### src/rtl/led_protocol_defs_pkg.sv
// Shared protocol definitions for the LED command parser: command byte codes,
// decoded command kinds and the parser state encoding.
package led_protocol_defs_pkg;

  localparam logic [7:0] CMD_SET_LED = 8'h01;
  localparam logic [7:0] CMD_FILL    = 8'h02;
  localparam logic [7:0] CMD_STREAM  = 8'h03;

  typedef enum logic [1:0] {
    KIND_NONE,
    KIND_SET_LED,
    KIND_FILL,
    KIND_STREAM
  } cmdKind_t;

  typedef enum logic [3:0] {
    ST_IDLE    = 4'd0,
    ST_COMMAND = 4'd1,
    ST_ADDR_HI = 4'd2,
    ST_ADDR_LO = 4'd3,
    ST_COUNT   = 4'd4,
    ST_DATA    = 4'd5,
    ST_WRITE   = 4'd6,
    ST_DONE    = 4'd7,
    ST_DISCARD = 4'd8
  } parserState_t;

  // Maps a command byte onto the kind of command it starts; unknown codes give KIND_NONE.
  function automatic cmdKind_t decodeCommand(input logic [7:0] code);
    cmdKind_t kind;
    case (code)
      CMD_SET_LED: kind = KIND_SET_LED;
      CMD_FILL:    kind = KIND_FILL;
      CMD_STREAM:  kind = KIND_STREAM;
      default:     kind = KIND_NONE;
    endcase
    return kind;
  endfunction

endpackage

### src/rtl/edge_synchroniser.sv
// Multi-flop synchroniser for an asynchronous level, with one-cycle pulses on
// the rising and falling edges of the synchronised value. Usable for any
// handshake line such as RTS or DTR.
module edge_synchroniser #(
  parameter int   STAGES      = 2,
  parameter logic RESET_VALUE = 1'b1
) (
  input  logic i_clock,
  input  logic i_reset,
  input  logic i_async,
  output logic o_rise,
  output logic o_fall
);

  logic [STAGES-1:0] r_sync;
  logic              r_previous;
  logic              w_synced;

  assign w_synced = r_sync[STAGES-1];

  // Shift the asynchronous input through the flop chain and remember the last synchronised level.
  always_ff @(posedge i_clock or posedge i_reset) begin
    if (i_reset) begin
      r_sync     <= {STAGES{RESET_VALUE}};
      r_previous <= RESET_VALUE;
    end else begin
      r_sync     <= (r_sync << 1) | STAGES'(i_async);
      r_previous <= w_synced;
    end
  end

  assign o_rise = w_synced & ~r_previous;
  assign o_fall = ~w_synced & r_previous;

endmodule

### src/rtl/led_command_parser.sv
// LED command parser: turns UART bytes, framed by slave_select, into write
// strobes for the LED frame buffer. Supports single-LED, fill-range and
// streaming commands with write backpressure and a sticky error flag.
module led_command_parser
  import led_protocol_defs_pkg::*;
#(
  parameter int ADDRESS_WIDTH = 9,
  parameter int DATA_BYTES    = 3,
  parameter int SYNC_STAGES   = 2
) (
  input  logic                     clock_12mhz,
  input  logic                     reset,
  input  logic [7:0]               rx_data,
  input  logic                     rx_data_ready,
  input  logic                     slave_select,
  input  logic                     write_ready,
  output logic                     perform_write,
  output logic [ADDRESS_WIDTH-1:0] write_address,
  output logic [8*DATA_BYTES-1:0]  write_data,
  output logic                     busy,
  output logic                     error
);

  localparam int DATA_WIDTH  = 8 * DATA_BYTES;
  localparam int COUNT_WIDTH = (DATA_BYTES > 1) ? $clog2(DATA_BYTES) : 1;
  localparam logic [COUNT_WIDTH-1:0] LAST_BYTE = COUNT_WIDTH'(DATA_BYTES - 1);

  parserState_t             r_state;
  parserState_t             w_nextState;
  cmdKind_t                 r_command;
  cmdKind_t                 w_commandKind;
  logic [7:0]               r_addrHi;
  logic [7:0]               r_remaining;
  logic [COUNT_WIDTH-1:0]   r_byteCount;
  logic [ADDRESS_WIDTH-1:0] r_address;
  logic [DATA_WIDTH-1:0]    r_data;
  logic                     r_error;
  logic                     w_ssRise;
  logic                     w_ssFall;
  logic                     w_byteValid;
  logic                     w_lastByte;
  logic                     w_writeAccepted;

  edge_synchroniser #(
    .STAGES      (SYNC_STAGES),
    .RESET_VALUE (1'b1)
  ) u_ssSync (
    .i_clock (clock_12mhz),
    .i_reset (reset),
    .i_async (slave_select),
    .o_rise  (w_ssRise),
    .o_fall  (w_ssFall)
  );

  // A byte arriving together with an abort is ignored entirely.
  assign w_byteValid     = rx_data_ready & ~w_ssRise;
  assign w_lastByte      = (r_byteCount == LAST_BYTE);
  assign w_commandKind   = decodeCommand(rx_data);
  assign w_writeAccepted = (r_state == ST_WRITE) & write_ready;

  // State register.
  always_ff @(posedge clock_12mhz or posedge reset) begin
    if (reset) begin
      r_state <= ST_IDLE;
    end else begin
      r_state <= w_nextState;
    end
  end

  // Next-state decode; an abort from slave_select overrides every other transition.
  always_comb begin
    w_nextState = r_state;
    if (w_ssRise) begin
      w_nextState = ST_IDLE;
    end else begin
      case (r_state)
        ST_IDLE: begin
          if (w_ssFall) w_nextState = ST_COMMAND;
        end
        ST_COMMAND: begin
          if (w_byteValid) begin
            w_nextState = (w_commandKind == KIND_NONE) ? ST_DISCARD : ST_ADDR_HI;
          end
        end
        ST_ADDR_HI: begin
          if (w_byteValid) w_nextState = ST_ADDR_LO;
        end
        ST_ADDR_LO: begin
          if (w_byteValid) w_nextState = (r_command == KIND_FILL) ? ST_COUNT : ST_DATA;
        end
        ST_COUNT: begin
          if (w_byteValid) w_nextState = ST_DATA;
        end
        ST_DATA: begin
          if (w_byteValid && w_lastByte) begin
            if (r_command == KIND_FILL && r_remaining == 8'd0) begin
              w_nextState = ST_DONE;
            end else begin
              w_nextState = ST_WRITE;
            end
          end
        end
        ST_WRITE: begin
          if (write_ready) begin
            case (r_command)
              KIND_FILL:   w_nextState = (r_remaining == 8'd1) ? ST_DONE : ST_WRITE;
              KIND_STREAM: w_nextState = ST_DATA;
              default:     w_nextState = ST_DONE;
            endcase
          end
        end
        ST_DONE:    w_nextState = ST_DONE;
        ST_DISCARD: w_nextState = ST_DISCARD;
        default:    w_nextState = ST_IDLE;
      endcase
    end
  end

  // Outputs that follow directly from the current state.
  always_comb begin
    perform_write = (r_state == ST_WRITE);
    busy          = (r_state != ST_IDLE);
  end

  // Datapath: captures command, address, count and colour bytes, advances the address and tracks errors.
  always_ff @(posedge clock_12mhz or posedge reset) begin
    if (reset) begin
      r_command   <= KIND_NONE;
      r_addrHi    <= 8'd0;
      r_remaining <= 8'd0;
      r_byteCount <= '0;
      r_address   <= '0;
      r_data      <= '0;
      r_error     <= 1'b0;
    end else begin
      if (w_ssFall) begin
        r_error     <= 1'b0;
        r_byteCount <= '0;
      end
      case (r_state)
        ST_COMMAND: begin
          if (w_byteValid) begin
            r_command <= w_commandKind;
            if (w_commandKind == KIND_NONE) r_error <= 1'b1;
          end
        end
        ST_ADDR_HI: begin
          if (w_byteValid) r_addrHi <= rx_data;
        end
        ST_ADDR_LO: begin
          if (w_byteValid) begin
            r_address   <= ADDRESS_WIDTH'({r_addrHi, rx_data});
            r_byteCount <= '0;
          end
        end
        ST_COUNT: begin
          if (w_byteValid) r_remaining <= rx_data;
        end
        ST_DATA: begin
          if (w_byteValid) begin
            r_data      <= (r_data << 8) | DATA_WIDTH'(rx_data);
            r_byteCount <= w_lastByte ? '0 : r_byteCount + COUNT_WIDTH'(1);
          end
        end
        ST_WRITE: begin
          if (w_byteValid) r_error <= 1'b1;
          if (w_writeAccepted) begin
            r_address <= r_address + ADDRESS_WIDTH'(1);
            if (r_command == KIND_FILL) r_remaining <= r_remaining - 8'd1;
          end
        end
        ST_DONE: begin
          if (w_byteValid) r_error <= 1'b1;
        end
        default: begin
        end
      endcase
    end
  end

  assign write_address = r_address;
  assign write_data    = r_data;
  assign error         = r_error;

endmodule

### config.mk
export PLATFORM = ihp-sg13g2
export DESIGN_NAME = led_command_parser
export DESIGN_NICKNAME = d
export VERILOG_FILES = /design/src/rtl/led_protocol_defs_pkg.sv /design/src/rtl/edge_synchroniser.sv /design/src/rtl/led_command_parser.sv
export SDC_FILE = /design/constraint.sdc
export NUM_CORES = 1
export LEC_CHECK = 0
export BUFFER_PORTS_ARGS = -buffer_cell sg13g2_buf_1
export CORE_MARGIN = 22
export CORE_UTILIZATION = 30
export DETAILED_ROUTE_END_ITERATION = 10
export SLEW_MARGIN = 20
export SYNTH_ARGS = -nofsm -noshare
export SYNTH_HDL_FRONTEND = slang
export SYNTH_SLANG_ARGS = --single-unit
### constraint.sdc
create_clock -name clock_12mhz -period 2.1 [get_ports clock_12mhz]
set_input_delay 0.525 -clock clock_12mhz [delete_from_list [all_inputs] [get_ports clock_12mhz]]
set_output_delay 0.525 -clock clock_12mhz [all_outputs]
set_load 0.01 [all_outputs]
### ihp-sg13g2_excerpts/config.mk
# Excerpt of ihp-sg13g2/config.mk
# A value set with ?= is a default, which the design's own settings replace.
export DONT_USE_CELLS += \
sg13g2_lgcp_1 \
sg13g2_sighold \
sg13g2_slgcp_1 \
sg13g2_dfrbp_2
export IO_PLACER_V ?= Metal2
export IO_PLACER_H ?= Metal3
export MIN_ROUTING_LAYER    ?= Metal2
export MAX_ROUTING_LAYER    ?= Metal5
### ihp-sg13g2_excerpts/tech.lef
# Excerpt of ihp-sg13g2/lef/sg13g2_tech.lef
LAYER Metal1
  TYPE ROUTING ;
  DIRECTION HORIZONTAL ;
  PITCH 0.42 ;
  WIDTH 0.16 ;
END Metal1
LAYER Metal2
  TYPE ROUTING ;
  DIRECTION VERTICAL ;
  PITCH 0.48 ;
  WIDTH 0.20 ;
END Metal2
LAYER Metal3
  TYPE ROUTING ;
  DIRECTION HORIZONTAL ;
  PITCH 0.42 ;
  WIDTH 0.20 ;
END Metal3
LAYER Metal4
  TYPE ROUTING ;
  DIRECTION VERTICAL ;
  PITCH 0.48 ;
  WIDTH 0.20 ;
END Metal4
LAYER Metal5
  TYPE ROUTING ;
  DIRECTION HORIZONTAL ;
  PITCH 0.42 ;
  WIDTH 0.20 ;
END Metal5
# Excerpt of ihp-sg13g2/lef/sg13g2_stdcell.lef
SITE CoreSite
  CLASS CORE ;
  SIZE 0.48 BY 3.78 ;
END CoreSite
### ihp-sg13g2_excerpts/setRC.tcl
# Excerpt of ihp-sg13g2/setRC.tcl
# Resistance in kohm and capacitance in pF, per um of wire. Final timing uses extracted values instead.
set_layer_rc -layer Metal2 -resistance 2.53519E-03 -capacitance 1.69121E-04
set_layer_rc -layer Metal3 -resistance 1.54329E-03 -capacitance 1.82832E-04
set_layer_rc -layer Metal4 -resistance 6.31424E-04 -capacitance 1.66454E-04
set_layer_rc -layer Metal5 -resistance 6.84051E-04 -capacitance 8.57431E-05
set_wire_rc -signal -resistance 2.07259E-03 -capacitance 1.73072E-04
set_wire_rc -clock -resistance 2.48603E-03 -capacitance 1.44812E-04
### ihp-sg13g2_excerpts/cells.lib
/* An excerpt, not the whole library; the values are those that the flow read. It holds, for a
   selection of cell families, the type with the most instances after synthesis of run 1. It also
   covers part of the worst setup path after synthesis of run 1. Some of that path's arcs have their
   delay table, with only the index points near the path's slews and loads. Where several tables fit
   an arc's edges, the slowest sets its delay; tables that set no delay on this path are left out.
   The other tables are samples, cut to their first index points. Other cells, attributes and tables
   are omitted. */
/* ihp-sg13g2/lib/sg13g2_stdcell_typ_1p20V_25C.lib */
library (sg13g2_stdcell_typ_1p20V_25C) {
  delay_model : table_lookup;
  capacitive_load_unit (1,pf);
  leakage_power_unit : "1pW";
  time_unit : "1ns";
  voltage_unit : "1V";
  nom_temperature : 25;
  nom_voltage : 1.2;
  operating_conditions (sg13g2_stdcell_typ_1p20V_25C) {
    process : 1;
    temperature : 25;
    voltage : 1.2;
  }
  lu_table_template (TIMING_DELAY_7x7ds1) {
    variable_1 : input_net_transition;
    variable_2 : total_output_net_capacitance;
  }
  power_lut_template (passive_POWER_7x1ds1) {
    variable_1 : input_transition_time;
  }
  cell (sg13g2_buf_4) {
    area : 14.5152;
    pin (X) {
      direction : "output";
      function : "A";
      timing () {
        related_pin : "A";
        timing_sense : positive_unate;
        timing_type : combinational;
        cell_fall (TIMING_DELAY_7x7ds1) {
          index_1 ("0.0186, 0.0966");
          index_2 ("0.001, 0.0936, 0.156");
          values ( \
            "0.0624446, 0.126646, 0.162059", \
            "0.0998451, 0.165055, 0.200625" \
          );
        }
      }
    }
    pin (A) {
      direction : "input";
      capacitance : 0.00370215;
    }
  }
  cell (sg13g2_dfrbpq_1) {
    area : 48.9888;
    cell_leakage_power : 510.516;
    pin (Q) {
      direction : "output";
      function : "IQ";
    }
    pin (CLK) {
      direction : "input";
      capacitance : 0.00276968;
      internal_power () {
        rise_power (passive_POWER_7x1ds1) {
          index_1 ("0.0186, 0.0966");
          values ( \
            "0.0110468, 0.0106605" \
          );
        }
      }
    }
    pin (D) {
      direction : "input";
      capacitance : 0.00141962;
    }
    pin (RESET_B) {
      direction : "input";
      capacitance : 0.00508666;
    }
    ff (IQ,IQN) {
      clear : "RESET_B'";
      clocked_on : "CLK";
      next_state : "D";
    }
  }
  cell (sg13g2_inv_1) {
    area : 5.4432;
    pin (Y) {
      direction : "output";
      function : "!(A)";
      timing () {
        related_pin : "A";
        timing_sense : negative_unate;
        timing_type : combinational;
        cell_fall (TIMING_DELAY_7x7ds1) {
          index_1 ("0.0186, 0.0966");
          index_2 ("0.001, 0.0234, 0.039");
          values ( \
            "0.0198838, 0.0721482, 0.106608", \
            "0.0396842, 0.11785, 0.155482" \
          );
        }
      }
    }
    pin (A) {
      direction : "input";
      capacitance : 0.00286745;
    }
  }
  cell (sg13g2_mux2_1) {
    area : 18.144;
    cell_leakage_power : 246.339;
    pin (X) {
      direction : "output";
      function : "(!S*A0)+(S*A1)";
      timing () {
        related_pin : "S";
        timing_sense : negative_unate;
        timing_type : combinational;
        when : "(A0 * !A1)";
        cell_rise (TIMING_DELAY_7x7ds1) {
          index_1 ("0.0186, 0.0966");
          index_2 ("0.001, 0.0234");
          values ( \
            "0.115562, 0.184804", \
            "0.148863, 0.218209" \
          );
        }
      }
    }
    pin (A0) {
      direction : "input";
      capacitance : 0.00278055;
    }
    pin (A1) {
      direction : "input";
      capacitance : 0.00288461;
    }
    pin (S) {
      direction : "input";
      capacitance : 0.00505031;
    }
  }
  cell (sg13g2_nand2_1) {
    area : 7.2576;
    cell_leakage_power : 81.2456;
    pin (Y) {
      direction : "output";
      function : "!(A*B)";
    }
    pin (A) {
      direction : "input";
      capacitance : 0.00288593;
    }
    pin (B) {
      direction : "input";
      capacitance : 0.00297812;
    }
  }
  cell (sg13g2_nand4_1) {
    area : 10.8864;
    pin (Y) {
      direction : "output";
      function : "!(A*B*C*D)";
      timing () {
        related_pin : "C";
        timing_sense : negative_unate;
        timing_type : combinational;
        cell_fall (TIMING_DELAY_7x7ds1) {
          index_1 ("0.0186, 0.0966, 0.174");
          index_2 ("0.001, 0.0234");
          values ( \
            "0.0791897, 0.257114", \
            "0.10484, 0.287102", \
            "0.122763, 0.31317" \
          );
        }
      }
    }
    pin (A) {
      direction : "input";
      capacitance : 0.00287103;
    }
    pin (B) {
      direction : "input";
      capacitance : 0.00301034;
    }
    pin (C) {
      direction : "input";
      capacitance : 0.00302907;
    }
    pin (D) {
      direction : "input";
      capacitance : 0.00299934;
    }
  }
  cell (sg13g2_nor2_1) {
    area : 7.2576;
    pin (Y) {
      direction : "output";
      function : "!(A+B)";
      timing () {
        related_pin : "B";
        timing_sense : negative_unate;
        timing_type : combinational;
        cell_rise (TIMING_DELAY_7x7ds1) {
          index_1 ("0.0186, 0.0966, 0.174");
          index_2 ("0.001, 0.0234");
          values ( \
            "0.0354437, 0.167884", \
            "0.0583183, 0.203188", \
            "0.0706742, 0.236449" \
          );
        }
      }
    }
    pin (A) {
      direction : "input";
      capacitance : 0.00304068;
    }
    pin (B) {
      direction : "input";
      capacitance : 0.00291906;
    }
  }
  cell (sg13g2_o21ai_1) {
    area : 9.072;
    cell_leakage_power : 126.64;
    pin (Y) {
      direction : "output";
      function : "!((A1+A2)*B1)";
    }
    pin (A1) {
      direction : "input";
      capacitance : 0.00337155;
    }
    pin (A2) {
      direction : "input";
      capacitance : 0.0033406;
    }
    pin (B1) {
      direction : "input";
      capacitance : 0.00320963;
    }
  }
}
# [The excerpt's cells in the synthesized netlist of run 1]
[synth_cell_usage] cell_type="dfrbpq_1" n=54 total_area_um2=2645.4
[synth_cell_usage] cell_type="o21ai_1" n=35 total_area_um2=317.5
[synth_cell_usage] cell_type="nand2_1" n=24 total_area_um2=174.2
[synth_cell_usage] cell_type="mux2_1" n=23 total_area_um2=417.3
[synth_cell_usage] cell_type="inv_1" n=18 total_area_um2=98.0
[synth_cell_usage] cell_type="nor2_1" n=14 total_area_um2=101.6
[synth_cell_usage] cell_type="nand4_1" n=7 total_area_um2=76.2
[synth_cell_usage] cell_type="buf_4" n=3 total_area_um2=43.5
[synth_cell_usage] cell_type="other types (26)" n=111 total_area_um2=1197.1
[synth_cell_usage] cell_type="all cells" n=289 total_area_um2=5070.8

# [Worst setup path after synthesis of run 1, arc by arc]
# No wires, ideal clock.
[synth_launch] kind="input port to flip-flop" port_arrival_ns=0.5250
[synth_arcs] cell_type="inv_1" arc="A->Y" edges="rise->fall" input_slew_ns=0.0000 load_cap_pF=0.0058 cell_delay_ns=0.0251 out_arrival_ns=0.5501
[synth_arcs] cell_type="nor2_1" arc="B->Y" edges="fall->rise" input_slew_ns=0.0209 load_cap_pF=0.0062 cell_delay_ns=0.0672 out_arrival_ns=0.6173
[synth_arcs] cell_type="nand4_1" arc="C->Y" edges="rise->fall" input_slew_ns=0.0699 load_cap_pF=0.0036 cell_delay_ns=0.1166 out_arrival_ns=0.7339
[synth_arcs] cell_type="buf_4" arc="A->X" edges="fall->fall" input_slew_ns=0.0849 load_cap_pF=0.0449 cell_delay_ns=0.1251 out_arrival_ns=0.8590
[synth_arcs] cell_type="buf_4" arc="A->X" edges="fall->fall" input_slew_ns=0.0499 load_cap_pF=0.0500 cell_delay_ns=0.1117 out_arrival_ns=0.9706
[synth_arcs] cell_type="mux2_1" arc="S->X" edges="fall->rise" input_slew_ns=0.0527 load_cap_pF=0.0014 cell_delay_ns=0.1314 out_arrival_ns=1.1020
[synth_path_end] arrival_time_ns=1.1020 required_ns=1.9816 slack_ns=0.8796

==> flow_summary_export.csv, run 1 <==
group,metric,value,unit
outcome,status,"finished clean",
timing,fin_skew,0.005283,ns
cts,cts_root_buf,"buf_4",
floorplan,nWellTaps,0,
worst_setup_path,required,1.57,ns
timing,drv_slew,0,
global_route,gr-usage-all-layers,4.472,%
timing,drv_fanout,0,
floorplan,core-area,16660,sq um
floorplan,io_pins,49,
final_layout,nets,376,
timing,period_share,79.32,%
worst_setup_path,arrival,1.14,ns
route,final_antenna_net_count,0,
final_layout,n_antenna_cell,0,
timing,maxSlewHeadroom,88.12,%
worst_setup_path,crit_path_max_fanout,8,
final_layout,drive_gt1_share,6.336,%
cts,clkTransAtPathRegs,0.05,ns
placed_design,portBuffers,48,
yosys,netlist_area,5071,sq um
global_route,grt_antenna_before_repair,0,
final_layout,final_core_util,33.53,%
cts,cts-resized-gates,0,
route,drc,0,
yosys,synth_warnings,1,
timing,whs,0.2003,ns
route,vias_per_cell,6.532,
yosys,syn-instance-count,289,
floorplan,fp-row-count,34,
yosys,synth_cell_types,34,
yosys,synth_seq_cells,54,
route,drt-pass1-iter-count,4,
floorplan,die-area,30280,sq um
final_layout,fillers,1094,
timing,tightest_slew,0.2979,ns
route,top_layer,"Metal4",
route,metal2_length,5351,microns
yosys,yosys.area.top_type,"dfrbpq_1",
yosys,synth.most_common_cell,"dfrbpq_1",
floorplan,fp.dieH,174.0,microns
route,wl_per_cell,27.33,microns
timing,rsz0062_at_grt,"false",
route,routed-wl-metal3,4407,microns
cts,ctsHoldBuffers,0,
route,first_iter_violations,73,
power_and_ir_drop,p_leak,712.6,nW
yosys,ys_seq_area_share,52.17,%
power_and_ir_drop,fin_total_pwr,0.003110,W
timing,hold_viol,0,
power_and_ir_drop,p_per_area,556.9,nW/um^2
yosys,yosysTopAreaCellShare,52.17,%
yosys,ys_dominant_reg_cell,"dfrbpq_1",
yosys,synth_commonest_cells,"dfrbpq_1, o21ai_1, nand2_1",
timing,tns,0,ns
cts,cts_max_level,3,
worst_setup_path,slowest_delay,0.22,ns
route,vias,2371,
worst_setup_path,crit_path_end_kind,"output pin",
worst_setup_path,crit_slowest_cell,"dfrbpq_1",
route,routed-wl-metal4,161,microns
global_route,grt_max_degree,9,
global_route,grt_pass1_vias,2317,
placed_design,place.gp.congestion,0.5106,
hold_path,hold_class,"reg -> reg",
global_route,overflow,0,
cts,clock_latency,0.24,ns
cts,cts_max_path_buffers,2,
cts,post-cts-setup-buffer-count,0,
timing,setup-violations-final,0,
cts,cts_sinks,54,
worst_setup_path,startpoint_type,"flop",
yosys,syn_area_per_cell,17.55,sq um
worst_setup_path,cp_common_cell,"buf_1",
final_layout,area_growth_syn_to_layout,10.13,%
floorplan,die_width,174.0,microns
flow_run,drv_cap,0,
power_and_ir_drop,vdd_ir_drop_max,0.01798,V
worst_setup_path,cp_cell_sequence,"buf_1, nor2b_2, nand2_2, inv_2, buf_1",
yosys,synthTopCellsByArea,"dfrbpq_1, mux2_1, o21ai_1, a21oi_1, nand2_1",
timing,clock.fmax,600.3,MHz
timing,min_period,1.666,ns
yosys,synth_nets,302,
floorplan,start_util,30.45,%
cts,cts_buffers,9,
placed_design,hpwl,7849,microns
cts,cts_tree,"built",
route,routed_wl,9921,microns
worst_setup_path,worstSetupPathType,"reg -> out",
global_route,grt_pass1_wl,15470,microns
## state kept, by name (all words and copies together), names as in the netlist
| signal | count |
|---|---|
| r_remaining | 8 |
| error | 1 |
| write_data | 24 |
| u_ssSync.r_previous | 1 |
| u_ssSync.r_sync | 2 |
| write_address | 9 |
| r_addrHi | 1 |
| r_state | 4 |
| r_command | 2 |
| r_byteCount | 2 |
## report_power, final
| group | total [W] | switching [W] | internal, W |
|---|---|---|---|
| Clock | 0.000379 | 0.000217 | 0.000161 |
| Sequential | 0.00196 | 0.000186 | 0.00178 |
| Combinational | 0.000768 | 0.000446 | 0.000323 |
## path summary, 6_finish.rpt
check	from	endpoint	slack, ns	cells past startpoint
max	r_state[0]	perform_write	0.43	5
min in group asynchronous	reset	u_ssSync.r_sync[1]	0.63	2
min	u_ssSync.r_sync[0]	u_ssSync.r_sync[1]	0.20	0
min reg2reg	u_ssSync.r_sync[0]	u_ssSync.r_sync[1]	0.20	0
max reg2reg	r_state[0]	r_remaining[2]	0.56	9
max in group asynchronous	reset	write_data[5]	1.03	4
## metal layers
metal | up-vias | track usage [%]
Metal1 | 1214 | -
Metal2 | 1110 | 11.41
Metal3 | 47 | 7.002
Metal4 | 0 | 0
Metal5 | - | 0
## placed cells by master, fill, tap and decap left out, drive strengths merged
master  netlist  final
nor3          7      7
or2           3      3
nand2b        8      8
a221oi        3      3
nand2        25     25
a21o          8      8
buf          14     86
and4          3      3
nand3        12     12
xnor2         1      1
or3           1      1
a21oi        23     23
nor4          5      5
and2          1      1
nand3b        1      1
dfrbpq       54     54
nor2         15     15
a22oi        11     11
inv          20     22
o21ai        35     35
mux2         23     23
nand4         7      7
nor2b         9      9
## critical path: cells and delay by family, from the launching register on
family	cells	cell delay, ns
buffers and inverters	3	0.41
AND/OR/NAND/NOR	2	0.28
flip-flops	1	0.22
## through the flow
step                instances  cell area (sq um)  setup slack, ns
floorplan                 289               5071           0.4214
global placement          352               5443           0.4227
detailed placement        352               5443           0.3857
CTS                       363               5585           0.4222
global route              363               5585           0.3390
finish                    363               5585           0.4343
## layout make-up
type / count / area [sq um] / share of cell area (%)
timing repair buffer: 77 / 564.3 / 10.10
inverter: 20 / 112.5 / 2.014
clock inverter: 2 / 10.89 / 0.1949
sequential: 54 / 2645 / 47.37
clock buffer: 9 / 130.6 / 2.339
multi-input combinational: 201 / 2121 / 37.98
## cells by family (layout without fill, tap and decap cells)
logic type,Yosys count,after routing,share of synthesized area [%]
AO/OA/AOI/OAI,80,80,15.81
XOR/XNOR,1,1,0.2862
buffers and inverters,34,108,6.011
flip-flops,54,54,52.17
multiplexers,23,23,8.230
AND/OR/NAND/NOR,97,97,17.50
Power figures use the tool's default switching activity.
==> inputs of run 2 (changes only) <==
--- a/config.mk
+++ b/config.mk
@@ -5,6 +5,7 @@
 export SDC_FILE = /design/constraint.sdc
 export NUM_CORES = 1
 export LEC_CHECK = 0
+export ABC_AREA = 1
 export BUFFER_PORTS_ARGS = -buffer_cell sg13g2_buf_1
 export CORE_MARGIN = 22
 export CORE_UTILIZATION = 30
==> constraint.sdc (replaced) <==
create_clock -name clock_12mhz -period 1.7 [get_ports clock_12mhz]
set_input_delay 0.425 -clock clock_12mhz [delete_from_list [all_inputs] [get_ports clock_12mhz]]
set_output_delay 0.425 -clock clock_12mhz [all_outputs]
set_load 0.01 [all_outputs]
==> run 2 against run 1 <==
Sequential share of layout area up 0.17 points. Clock power rose by 26%. Non-clock buffer count fell by 4. Combinational power is 45% higher. Synthesized area fell by 1.6%. Cell area shrank 0.36%. Register-to-register slack worse by 0.26 ns. Sequential power grew 35%. Critical path type unchanged.
==> flow_summary_export.csv, run 2 <==
group,metric,value,unit
global_route,overflow,0,
yosys,synthSimpleGateAreaFrac,22.77,%
yosys,synth_seq_cells,54,
worst_setup_path,arrival,1.01,ns
global_route,grt_pass1_vias,2387,
yosys,ys_seq_area_share,53.04,%
global_route,grt_antenna_before_repair,0,
route,vias,2354,
floorplan,start_util,31.08,%
worst_setup_path,crit_path_end_kind,"output pin",
cts,cts_max_level,3,
cts,cts_tree,"built",
worst_setup_path,slowest_delay,0.23,ns
timing,maxSlewHeadroom,87.84,%
route,wl_per_cell,24.38,microns
timing,tns,0,ns
yosys,synth_xor_xnor_area_share,0.8731,%
worst_setup_path,r2r_slack,0.30,ns
yosys,syn_area_per_cell,15.21,sq um
timing,whs,0.1982,ns
final_layout,mostFrequentLayoutCell,"buf_1",
route,routed_wl,9826,microns
placed_design,dp_cells,392,
timing,min_period,1.436,ns
floorplan,die-area,29910,sq um
global_route,grt_max_degree,9,
cts,clock_latency,0.24,ns
yosys,yosys.area.top_type,"dfrbpq_1",
worst_setup_path,cp_cell_sequence,"inv_2, nor2_2, nand2_2, nor2_2, buf_1",
worst_setup_path,crit_path_max_fanout,8,
route,drt-pass1-iter-count,4,
timing,rsz0062_at_grt,"false",
yosys,synth_warnings,1,
yosys,syn-instance-count,328,
yosys,synth_compound_area_share,13.82,%
final_layout,n_antenna_cell,0,
floorplan,nWellTaps,0,
yosys,synth_cell_types,24,
power_and_ir_drop,fin_total_pwr,0.004232,W
placed_design,place_area,5423,sq um
timing,drv_slew,0,
final_layout,final_cell_mix,"buf_1, dfrbpq_1, nor2_1",
final_layout,nets,416,
floorplan,core-area,16050,sq um
final_layout,finalInstanceArea,5565,sq um
power_and_ir_drop,p_leak,669.0,nW
cts,ctsHoldBuffers,0,
timing,setup-violations-final,0,
floorplan,fp.dieH,172.9,microns
route,drc,0,
route,final_antenna_net_count,0,
final_layout,largest_reg_flops,24,
yosys,netlist_area,4988,sq um
worst_setup_path,startpoint_type,"flop",
timing,hold_viol,0,
cts,clkTransAtPathRegs,0.05,ns
timing,clock.fmax,696.6,MHz
worst_setup_path,r2r_cells,11,
outcome,status,"finished clean",
route,first_iter_violations,88,
yosys,synth_commonest_cells,"dfrbpq_1, nor2_1, a21oi_1, nand2_1, inv_1",
worst_setup_path,cp_common_cell,"nor2_2",
final_layout,fillers,1080,
yosys,synth.most_common_cell,"dfrbpq_1",
global_route,gr-usage-all-layers,4.485,%
cts,post-cts-setup-buffer-count,0,
yosys,synthTopCellsByArea,"dfrbpq_1, a21oi_1, nor2_1, nand2_1, o21ai_1",
timing,tightest_slew,0.3048,ns
timing,drv_fanout,0,
power_and_ir_drop,p_per_area,760.5,nW/um^2
floorplan,die_width,172.9,microns
cts,cts_max_path_buffers,2,
cts,cts-resized-gates,0,
global_route,grt_pass1_wl,15420,microns
timing,fin_skew,0.008204,ns
placed_design,hpwl,7987,microns
final_layout,final_cells,403,
flow_run,drv_cap,0,
floorplan,io_pins,49,
cts,cts_buffers,9,
worst_setup_path,crit_slowest_cell,"dfrbpq_1",
cts,cts_sinks,54,
final_layout,drive_gt1_share,6.948,%
worst_setup_path,required,1.27,ns
cts,cts_root_buf,"buf_4",
power_and_ir_drop,vdd_ir_drop_max,0.01192,V
placed_design,portBuffers,48,
timing,period_share,84.44,%
placed_design,place.gp.congestion,0.5202,
route,vias_per_cell,5.841,
yosys,yosysTopAreaCellShare,53.04,%
floorplan,fp-row-count,33,
yosys,ys_dominant_reg_cell,"dfrbpq_1",
yosys,synthMuxAreaShare,1.819,%
final_layout,area_growth_syn_to_layout,11.57,%
worst_setup_path,worstSetupPathType,"reg -> out",
hold_path,hold_class,"reg -> reg",
yosys,synth_nets,341,
hold_path,hold_depth,0,
yosys,synth_comb_area_leader,"simple AND/OR/NAND/NOR gates",
run 2: cell count changes after synthesis, moves of 4 or more:
| cell | delta |
|---|---|
| nor4_1 | -4 |
| buf_2 | -5 |
| o21ai_1 | -7 |
| nand2_1 | +18 |
| a22oi_1 | -6 |
| inv_1 | +20 |
| nand3_1 | +5 |
| nand2b_1 | -4 |
| a21o_1 | -8 |
| a21oi_1 | +21 |
| nor2_1 | +32 |
| mux2_1 | -18 |
run 2: layout make-up:
cell class                 count  area (sq um)  area share [%]
timing repair buffer          73         567.9           10.21
multi-input combinational    222          1960           35.21
clock inverter                 2         10.89          0.1956
inverter                      43         250.4           4.500
clock buffer                   9         130.6           2.348
sequential                    54          2645           47.54
run 2: kinds of logic after synthesis:
kind of cell              after synthesis
muxes                                   5
xor gates and xnor gates                3
DFF                                    54
and+or+nand+nor                       139
buffers and inverters                  52
AOI/OAI and AO/OA                      75
run 2: layer usage:
metal,wire (microns),track usage [%],up-vias
Metal1,-,-,1270
Metal2,5200,10.97,1048
Metal3,4488,7.370,36
Metal4,137,0,0
Metal5,0,0,-
run 2: report_power, final:
part	internal [W]	switching [W]
Sequential	0.00241	0.000239
Clock	0.000199	0.000276
Combinational	0.000442	0.000669
Total	0.00305	0.00118
run 2: path summary, 6_finish.rpt:
| kind | endpoint | startpoint |
|---|---|---|
| max in group asynchronous | write_data[15] | reset |
| min reg2reg | u_ssSync.r_sync[1] | u_ssSync.r_sync[0] |
| max reg2reg | write_data[10] | r_state[0] |
| min in group asynchronous | r_remaining[3] | reset |
| min | u_ssSync.r_sync[1] | u_ssSync.r_sync[0] |
| max | perform_write | r_state[2] |
run 2: critical path, delay by kind of cell, from the launching register on:
kind	cells	cell delay, ns
and+or+nand+nor	3	0.32
DFF	1	0.23
buffers and inverters	2	0.22
run 2: stage by stage:
step	worst slack, ns	util [%]
floorplan	0.1214	-
global placement	0.3149	33.80
detailed placement	0.2868	33.80
CTS	0.2369	34.68
global route	0.1367	34.68
finish	0.2645	34.68
==> inputs of run 3 (changes only) <==
==> constraint.sdc (replaced) <==
create_clock -name clock_12mhz -period 1.5 [get_ports clock_12mhz]
set_input_delay 0.375 -clock clock_12mhz [delete_from_list [all_inputs] [get_ports clock_12mhz]]
set_output_delay 0.375 -clock clock_12mhz [all_outputs]
set_load 0.01 [all_outputs]
==> run 3 against run 2 <==
Utilization grew 0.26 points. Sequential power grew 13%. Global-route usage is essentially flat. Sequential share of layout area shrank 0.35 points. Cell area grew 0.75%. Setup slack lost 0.14 ns. Combinational power grew 14%. Non-clock buffer count grew 8.
==> flow_summary_export.csv, run 3 (same netlist as run 2, synthesis figures left out) <==
group,metric,value,unit
outcome,status,"finished clean",
timing,drv_slew,0,
cts,clock_latency,0.24,ns
cts,cts_root_buf,"buf_4",
worst_setup_path,r2r-start,"r_state[0]",
cts,cts_max_path_buffers,2,
timing,maxSlewHeadroom,88.20,%
worst_setup_path,worstPathBufferInverterCount,6,
final_layout,area_growth_syn_to_layout,12.40,%
cts,clkTransAtPathRegs,0.05,ns
worst_setup_path,crit_path_end_kind,"flop",
floorplan,io_pins,49,
worst_setup_path,cp_common_cell,"nor2_1",
route,routed-wl-metal4,231,microns
cts,ctsHoldBuffers,0,
final_layout,ff_latch_area,2645,sq um
timing,fin_skew,0.006713,ns
worst_setup_path,arrival,1.49,ns
floorplan,fp.dieH,172.9,microns
worst_setup_path,startpoint_type,"flop",
timing,hold_viol,0,
route,drt-pass1-iter-count,4,
hold_path,hold_class,"reg -> reg",
timing,setup-violations-final,0,
cts,cts_tree,"built",
final_layout,drive_gt1_share,6.569,%
worst_setup_path,slowest_delay,0.26,ns
worst_setup_path,path_delay_family,"buffers and inverters",
final_layout,n_antenna_cell,0,
floorplan,nWellTaps,0,
route,final_antenna_net_count,0,
route,vias,2418,
floorplan,start_util,31.08,%
global_route,gr-usage-all-layers,4.520,%
final_layout,fillers,1052,
placed_design,place_ws,0.1480,ns
placed_design,place.gp.congestion,0.5254,
global_route,grt_max_degree,9,
route,wl_per_cell,23.79,microns
worst_setup_path,required,1.61,ns
floorplan,die-area,29910,sq um
global_route,grt_pass1_wl,15480,microns
power_and_ir_drop,fin_total_pwr,0.004788,W
flow_run,drv_cap,0,
placed_design,portBuffers,48,
final_layout,nets,424,
final_layout,final_cell_mix,"buf_1, dfrbpq_1, nor2_1",
route,drc,0,
route,vias_per_cell,5.883,
timing,min_period,1.375,ns
timing,period_share,91.70,%
floorplan,fp-row-count,33,
final_layout,multiInputGateArea,1960,sq um
timing,drv_fanout,0,
placed_design,hpwl,7892,microns
timing,tns,0,ns
worst_setup_path,crit_path_max_fanout,8,
global_route,grt_pass1_vias,2373,
final_layout,largest_reg_flops,24,
timing,clock.fmax,727.0,MHz
route,metal2_length,5150,microns
cts,cts_buffers,9,
floorplan,die_width,172.9,microns
power_and_ir_drop,p_per_area,854.0,nW/um^2
global_route,overflow,0,
power_and_ir_drop,vdd_ir_drop_max,0.008100,V
timing,rsz0062_at_grt,"false",
worst_setup_path,worstSetupPathType,"reg -> reg",
cts,cts_sinks,54,
global_route,grt_antenna_before_repair,0,
route,routed-wl-metal3,4354,microns
final_layout,mostFrequentLayoutCell,"buf_1",
route,first_iter_violations,92,
hold_path,min_from,"u_ssSync.r_sync[0]",
timing,tightest_slew,0.2959,ns
power_and_ir_drop,p_leak,672.4,nW
route,routed_wl,9778,microns
timing,fin_ws,0.1245,ns
cts,cts_max_level,3,
worst_setup_path,cp_cell_sequence,"inv_2, nor2_1, inv_1, nor2_2, inv_1, nor2_1, buf_8, buf_1, buf_1, nor2_1, a21oi_1",
worst_setup_path,cp-startpoint,"r_state[0]",
worst_setup_path,crit_slowest_cell,"dfrbpq_1",
floorplan,core-area,16050,sq um
## run 3: repair_timing
action | in CTS | in global routing
setup endpoints to repair | 0 | 1
resized for setup | 0 | 0
setup buffers | 0 | 3
## run 3: power by group
part	switching (W)	total (W)	internal (W)
clock	0.000309	0.000535	0.000225
sequential	0.000265	0.00299	0.00273
combinational	0.000757	0.00126	0.000504
## run 3: worst paths after layout
kind	to	slack, ns	depth (start not counted)
max in group asynchronous	write_data[13]	0.67	4
worst max register to register	write_data[13]	0.12	11
worst min register to register	u_ssSync.r_sync[1]	0.20	0
min in group asynchronous	r_remaining[7]	0.41	2
worst min-delay path	u_ssSync.r_sync[1]	0.20	0
worst max-delay path	write_data[13]	0.12	11
## run 3: layer usage
metal | global-route usage [%] | share of wire (%)
Metal2 | 11.45 | 53
Metal3 | 7.131 | 45
Metal4 | 0 | 2.4
Metal5 | 0 | 0.43
## run 3: cell type report
| cell class | instances | share of cell area, % |
|---|---|---|
| Sequential cell | 54 | 47.18 |
| Multi-Input combinational cell | 222 | 34.95 |
| Timing Repair Buffer | 81 | 10.84 |
| Inverter | 43 | 4.498 |
| Clock buffer | 9 | 2.330 |
| Clock inverter | 2 | 0.1942 |
## run 3: through the flow
step | hold WS, ns | instance area (sq um) | cells | util [%]
2_1_floorplan | 0.1836 | 4990 | 328 | -
5_1_grt | 0.2154 | 5607 | 411 | 34.94
3_3_place_gp | 0.1852 | 5443 | 397 | 33.92
4_1_cts | 0.1989 | 5585 | 408 | 34.80
3_5_place_dp | 0.1845 | 5443 | 397 | 33.92
6_report | 0.1982 | 5607 | 411 | 34.94
